File: src/rtl/uart_tx_arbiter_pkg.sv
// Shared configuration for the UART transmit arbiter: FSM encoding, byte width,
// UART register map and the timeout counter sizing helper.
package uart_tx_arbiter_pkg;

  localparam int DATA_W = 8;

  typedef enum logic [1:0] {
    ST_IDLE    = 2'd0,
    ST_START   = 2'd1,
    ST_SENDING = 2'd2
  } state_t;

  // Register-port UART wrapper address map (byte offsets).
  localparam logic [3:0] UART_REG_TXDATA = 4'h0;
  localparam logic [3:0] UART_REG_RXDATA = 4'h4;
  localparam logic [3:0] UART_REG_STATUS = 4'h8;
  localparam logic [3:0] UART_REG_BAUD   = 4'hC;

  // Bits needed to hold 0..timeout without wrapping.
  function automatic int cnt_width(input int timeout);
    return (timeout < 1) ? 1 : $clog2(timeout + 1);
  endfunction

endpackage

File: src/rtl/uart_tx_arbiter_if.sv
// Requester handshakes plus the UART transmit-side signals, bundled so the
// arbiter sits between the register wrapper and the uart instance.
interface uart_tx_arbiter_if;
  import uart_tx_arbiter_pkg::*;

  logic              req0_valid;
  logic [DATA_W-1:0] req0_data;
  logic              req0_ready;
  logic              req1_valid;
  logic [DATA_W-1:0] req1_data;
  logic              req1_ready;
  logic [DATA_W-1:0] uart_txdata;
  logic              uart_txbegin;
  logic              uart_txbusy;

  // master: requesters and UART; slave: the arbiter itself.
  modport master (
    output req0_valid, req0_data, req1_valid, req1_data, uart_txbusy,
    input  req0_ready, req1_ready, uart_txdata, uart_txbegin
  );

  modport slave (
    input  req0_valid, req0_data, req1_valid, req1_data, uart_txbusy,
    output req0_ready, req1_ready, uart_txdata, uart_txbegin
  );

endinterface

File: src/rtl/uart_tx_arbiter.sv
// Two-requester round-robin arbiter in front of a UART transmitter: captures one
// byte, raises txbegin until the UART reports busy, then waits for the frame end.
module uart_tx_arbiter
  import uart_tx_arbiter_pkg::*;
#(
  parameter int START_TIMEOUT = 255
) (
  input  logic            clk,
  input  logic            rst_n,
  uart_tx_arbiter_if.slave bus,
  output logic            grant,
  output logic            busy,
  output logic            err,
  input  logic            err_clr
);

  localparam int                CNT_W     = cnt_width(START_TIMEOUT);
  localparam logic [CNT_W-1:0] CNT_LIMIT = CNT_W'(START_TIMEOUT - 1);
  localparam logic [CNT_W-1:0] CNT_MAX   = '1;

  state_t            state;
  state_t            state_nxt;
  logic [DATA_W-1:0] txdata;
  logic [DATA_W-1:0] txdata_nxt;
  logic              txbegin;
  logic              txbegin_nxt;
  logic [1:0]        ready;
  logic [1:0]        ready_nxt;
  logic              grant_nxt;
  logic              last;
  logic              last_nxt;
  logic              err_nxt;
  logic [CNT_W-1:0]  cnt;
  logic [CNT_W-1:0]  cnt_nxt;
  logic              pick;
  logic              timeout;

  // On a tie the requester that was not served last wins; otherwise whoever asks.
  function automatic logic rr_pick(input logic v0, input logic v1, input logic last_served);
    return (v0 && v1) ? ~last_served : v1;
  endfunction

  always_ff @(posedge clk or negedge rst_n) begin
    if (!rst_n) begin
      state   <= ST_IDLE;
      txdata  <= '0;
      txbegin <= 1'b0;
      ready   <= 2'b00;
      grant   <= 1'b0;
      last    <= 1'b1;
      err     <= 1'b0;
      cnt     <= '0;
    end else begin
      state   <= state_nxt;
      txdata  <= txdata_nxt;
      txbegin <= txbegin_nxt;
      ready   <= ready_nxt;
      grant   <= grant_nxt;
      last    <= last_nxt;
      err     <= err_nxt;
      cnt     <= cnt_nxt;
    end
  end

  always_comb begin
    state_nxt   = state;
    txdata_nxt  = txdata;
    txbegin_nxt = txbegin;
    ready_nxt   = 2'b00;
    grant_nxt   = grant;
    last_nxt    = last;
    cnt_nxt     = cnt;
    pick        = 1'b0;
    timeout     = 1'b0;

    unique case (state)
      ST_IDLE: begin
        if (!bus.uart_txbusy && (bus.req0_valid || bus.req1_valid)) begin
          pick        = rr_pick(bus.req0_valid, bus.req1_valid, last);
          txdata_nxt  = pick ? bus.req1_data : bus.req0_data;
          grant_nxt   = pick;
          txbegin_nxt = 1'b1;
          ready_nxt   = pick ? 2'b10 : 2'b01;
          cnt_nxt     = '0;
          state_nxt   = ST_START;
        end
      end

      ST_START: begin
        if (bus.uart_txbusy) begin
          txbegin_nxt = 1'b0;
          state_nxt   = ST_SENDING;
        end else if (cnt >= CNT_LIMIT) begin
          // UART never acknowledged: drop the byte but still rotate priority.
          timeout     = 1'b1;
          txbegin_nxt = 1'b0;
          last_nxt    = grant;
          state_nxt   = ST_IDLE;
        end else begin
          cnt_nxt = (cnt == CNT_MAX) ? cnt : cnt + 1'b1;
        end
      end

      ST_SENDING: begin
        if (!bus.uart_txbusy) begin
          last_nxt  = grant;
          state_nxt = ST_IDLE;
        end
      end

      default: begin
        txbegin_nxt = 1'b0;
        state_nxt   = ST_IDLE;
      end
    endcase

    // A timeout in the same cycle as a clear leaves the flag set.
    err_nxt = timeout ? 1'b1 : (err_clr ? 1'b0 : err);
  end

  assign busy             = (state != ST_IDLE);
  assign bus.uart_txdata  = txdata;
  assign bus.uart_txbegin = txbegin;
  assign bus.req0_ready   = ready[0];
  assign bus.req1_ready   = ready[1];

endmodule

File: src/flat_wrapper.sv
// flat-port wrapper written by rule: the top's interface ports become plain ports
module uart_tx_arbiter_flat import uart_tx_arbiter_pkg::*;
#(
  parameter int START_TIMEOUT = 255
)
  (clk, rst_n, grant, busy, err, err_clr, bus_req0_valid, bus_req0_data, bus_req1_valid, bus_req1_data, bus_uart_txbusy, bus_req0_ready, bus_req1_ready, bus_uart_txdata, bus_uart_txbegin);
  uart_tx_arbiter_if bus_i ();
  input  logic clk;
  input  logic rst_n;
  output logic grant;
  output logic busy;
  output logic err;
  input  logic err_clr;
  input wire logic [$bits(bus_i.req0_valid)-1:0] bus_req0_valid;
  input wire logic [$bits(bus_i.req0_data)-1:0] bus_req0_data;
  input wire logic [$bits(bus_i.req1_valid)-1:0] bus_req1_valid;
  input wire logic [$bits(bus_i.req1_data)-1:0] bus_req1_data;
  input wire logic [$bits(bus_i.uart_txbusy)-1:0] bus_uart_txbusy;
  output wire logic [$bits(bus_i.req0_ready)-1:0] bus_req0_ready;
  output wire logic [$bits(bus_i.req1_ready)-1:0] bus_req1_ready;
  output wire logic [$bits(bus_i.uart_txdata)-1:0] bus_uart_txdata;
  output wire logic [$bits(bus_i.uart_txbegin)-1:0] bus_uart_txbegin;
  assign bus_i.req0_valid = bus_req0_valid;
  assign bus_i.req0_data = bus_req0_data;
  assign bus_i.req1_valid = bus_req1_valid;
  assign bus_i.req1_data = bus_req1_data;
  assign bus_i.uart_txbusy = bus_uart_txbusy;
  assign bus_req0_ready = bus_i.req0_ready;
  assign bus_req1_ready = bus_i.req1_ready;
  assign bus_uart_txdata = bus_i.uart_txdata;
  assign bus_uart_txbegin = bus_i.uart_txbegin;
  uart_tx_arbiter #(.START_TIMEOUT(START_TIMEOUT)) u_core (.clk(clk), .rst_n(rst_n), .bus(bus_i), .grant(grant), .busy(busy), .err(err), .err_clr(err_clr));
endmodule
File: config.mk
export PLATFORM = ihp-sg13g2
export DESIGN_NAME = uart_tx_arbiter_flat
export DESIGN_NICKNAME = d
export VERILOG_FILES = /design/src/rtl/uart_tx_arbiter_pkg.sv /design/src/rtl/uart_tx_arbiter_if.sv /design/src/rtl/uart_tx_arbiter.sv /design/src/flat_wrapper.sv
export SDC_FILE = /design/constraint.sdc
export NUM_CORES = 1
export LEC_CHECK = 0
export ABC_CLOCK_PERIOD_IN_PS = 1250
export BUFFER_PORTS_ARGS = -buffer_cell sg13g2_buf_2
export CAP_MARGIN = 20
export CELL_PAD_IN_SITES_DETAIL_PLACEMENT = 1
export CELL_PAD_IN_SITES_GLOBAL_PLACEMENT = 1
export CORE_ASPECT_RATIO = 1.25
export CORE_MARGIN = 25
export CORE_UTILIZATION = 40
export CTS_CLUSTER_SIZE = 6
export DETAILED_ROUTE_END_ITERATION = 8
export HOLD_SLACK_MARGIN = 0.08
export PLACE_DENSITY = 0.84
export SLEW_MARGIN = 20
export SYNTH_ARGS = -nofsm -noshare
export SYNTH_HDL_FRONTEND = slang
export SYNTH_SLANG_ARGS = --single-unit
File: constraint.sdc
create_clock -name clk -period 1.25 [get_ports clk]
set_input_delay 0.25 -clock clk [delete_from_list [all_inputs] [get_ports clk]]
set_output_delay 0.25 -clock clk [all_outputs]
set_load 0.02 [all_outputs]
==> results.cfg <==
[route]
drcViolationCount = 0
num_vias = 1002
ant_nets = 0
drtPass1Iterations = 4
routed_via_density = 6.15
dr.first_iter.drc_count = 53
drt-total-wl_um = 4620
wire_per_inst_um = 28.3

[global_route]
grt_util_all_layers = 0.0431
first_global_vias = 1108
antenna_found_initial = 0
grt_max_degree = 9
global_route.overflow_total = 0
grt_pass1_wl_um = 7330

[sta]
fmax_ghz = 0.881
finalCriticalPeriod_ps = 1130
layout_setup_ws_ps = 115
finalSetupTns_ps = 0
drv_slew = 0
hold_violations = 0
maxSlewHeadroom = 0.862
hold_ws_ps = 252
drv_fanout = 0
min_period_over_period = 0.908
finClkSkew_ps = 4.81
rsz0062_at_grt = false
worstMarginPinSlew_ps = 347
setup_viol = 0

[setup_path]
worstPathCellList = and4_1, nand4_1, buf_1, a221oi_1, or3_1
crit_type = reg2reg
cp_max_fo = 7
path_buf_inv = 1
critPathTopFamily = simple AND/OR/NAND/NOR gates
arrival_ps = 1220
cpPeakStageDelay_ps = 230
cp-start-kind = flop
required_ps = 1330
end_kind = flop
critical-path-slowest-cell = dfrbpq_1

[floorplanning]
die-area_sq_um = 15400
start_util = 0.422
row_count = 21
io_pins = 36
nWellTaps = 0
coreArea_sq_um = 5180
fp.dieH_um = 133
fp.dieW_um = 116

[clocking]
cts_tree = done
postCtsSetupBuffers = 0
path_clk_slew_ps = 50
holdBufCountCts = 0
clock-sinks = 24
ctsRootBufferMaster = buf_4
ctsLongestPathBuffers = 2
ctsHtreeMaxLevel = 2
cts_inserted_buffers = 5
ctsResizeCount = 0
clk_latency_ps = 190

[synthesis]
seq_area_frac_synth = 0.537
synthCells = 116
avgSynthCellArea_sq_um = 18.9
yosysUniqueCellTypes = 25
netlist_area_sq_um = 2190
synth_seq_cells = 24
synth_nets = 138
yosysWarnings = 1

[flow_run]
cap_violations = 0

[cells_and_area]
layout-drive-gt1-share = 0.270
n_antenna_cell = 0
layout_commonest_cell = buf_2
syn_to_final_growth_pct = 19.9
nets = 187
layout_common_cells = buf_2, dfrbpq_1, mux2_1
fillerInstances = 354

[power_and_ir_drop]
swShare = 0.259
p_switching_uw = 675
pwr-share-comb = 0.267
ir_drop_mv = 5.88
power-per-cell-area_nw_per_um2 = 992
internal_power_uw = 1930
p_clk_frac = 0.118
leakagePower_uw = 0.159
p_seq_frac = 0.615

[outcome]
status = complete, no violations

[place]
dp_hpwl_um = 3860
gp_congestion = 0.513
numPortBuffers = 35
dp_slack_ps = 97.1

[worst_hold_path]
hold_class = in2reg
-- area by class of cell --
| cell class | instances | area, sq um | area share |
|---|---|---|---|
| clock buffers | 5 | 72.6 | 0.0277 |
| repair buffers | 46 | 415 | 0.158 |
| flip-flops and latches | 24 | 1180 | 0.448 |
| multi-input cells | 75 | 889 | 0.339 |
| inverters | 13 | 70.8 | 0.0270 |
-- power groups by stage --
stage | Sequential [uW] | Combinational, uW | Clock, uW
floorplan | 1670 | 347 | 0
global placement | 1600 | 684 | 0
detailed placement | 1620 | 705 | 0
CTS | 1600 | 709 | 316
global route | 1640 | 762 | 347
finish | 1600 | 696 | 306
-- worst reg2reg max path: stages, from the launching register on --
cell and delay (ps):
dfrbpq_1 230, and4_1 200, nand4_1 140, buf_1 170, a221oi_1 160, or3_1 120
-- metal layers --
metal	track usage	share of wire	wire length (um)
Metal5	0	0	0
Metal4	0	0.0037	17
Metal3	0.0702	0.45	2100
Metal2	0.106	0.54	2510
-- registers in the layout, indices dropped and copies added (netlist names) --
name / count
u_core.state: 2
u_core.grant: 1
u_core.bus.uart_txbegin: 1
u_core.ready: 2
u_core.err: 1
u_core.last: 1
u_core.bus.uart_txdata: 8
u_core.cnt: 8
-- cell usage after synthesis, drive strengths merged --
cell type | n | area, sq um
o21ai | 8 | 72.6
or3 | 2 | 25.4
a21o | 2 | 25.4
nand4 | 3 | 32.7
inv | 13 | 70.8
a221oi | 3 | 43.5
nand3 | 8 | 72.6
a22oi | 3 | 32.5
and3 | 1 | 12.7
nor2b | 2 | 18.1
nand3b | 1 | 12.7
buf | 4 | 52.6
and4 | 3 | 43.5
nor3 | 1 | 9.07
and2 | 3 | 27.2
nand2b | 2 | 23.6
nor2 | 7 | 54.4
a21oi | 4 | 36.3
nand2 | 4 | 29.0
mux2 | 17 | 308
dfrbpq | 24 | 1180
or2 | 1 | 9.07
-- metrics by stage --
stage          utilization  total power (uW)  cell area (sq um)  cells
3_5_place_dp         0.492              2320               2550    158
5_1_grt              0.506              2750               2620    163
4_1_cts              0.506              2630               2620    163
3_3_place_gp         0.492              2290               2550    158
6_report             0.506              2600               2620    163
2_1_floorplan            -              2020               2190    116
-- logic make-up (layout without fill, tap and decap cells) --
group	after synthesis	in the layout	synth area share
AND/OR/NAND/NOR	38	38	0.169
multiplexers	17	17	0.141
AO/OA/AOI/OAI	20	20	0.0961
flip-flops	24	24	0.537
buffers and inverters	17	64	0.0564
-- worst paths after layout --
path | from | to | slack (ps) | cells past startpoint
hold reg to reg | u_core.cnt[7] | u_core.cnt[7] | 300 | 2
setup / recovery | u_core.cnt[6] | u_core.cnt[3] | 120 | 5
max in group asynchronous | rst_n | u_core.cnt[6] | 640 | 2
hold / removal | err_clr | u_core.err | 250 | 3
setup reg to reg | u_core.cnt[6] | u_core.cnt[3] | 120 | 5
min in group asynchronous | rst_n | u_core.err | 300 | 1
Power figures use the tool's default switching activity.
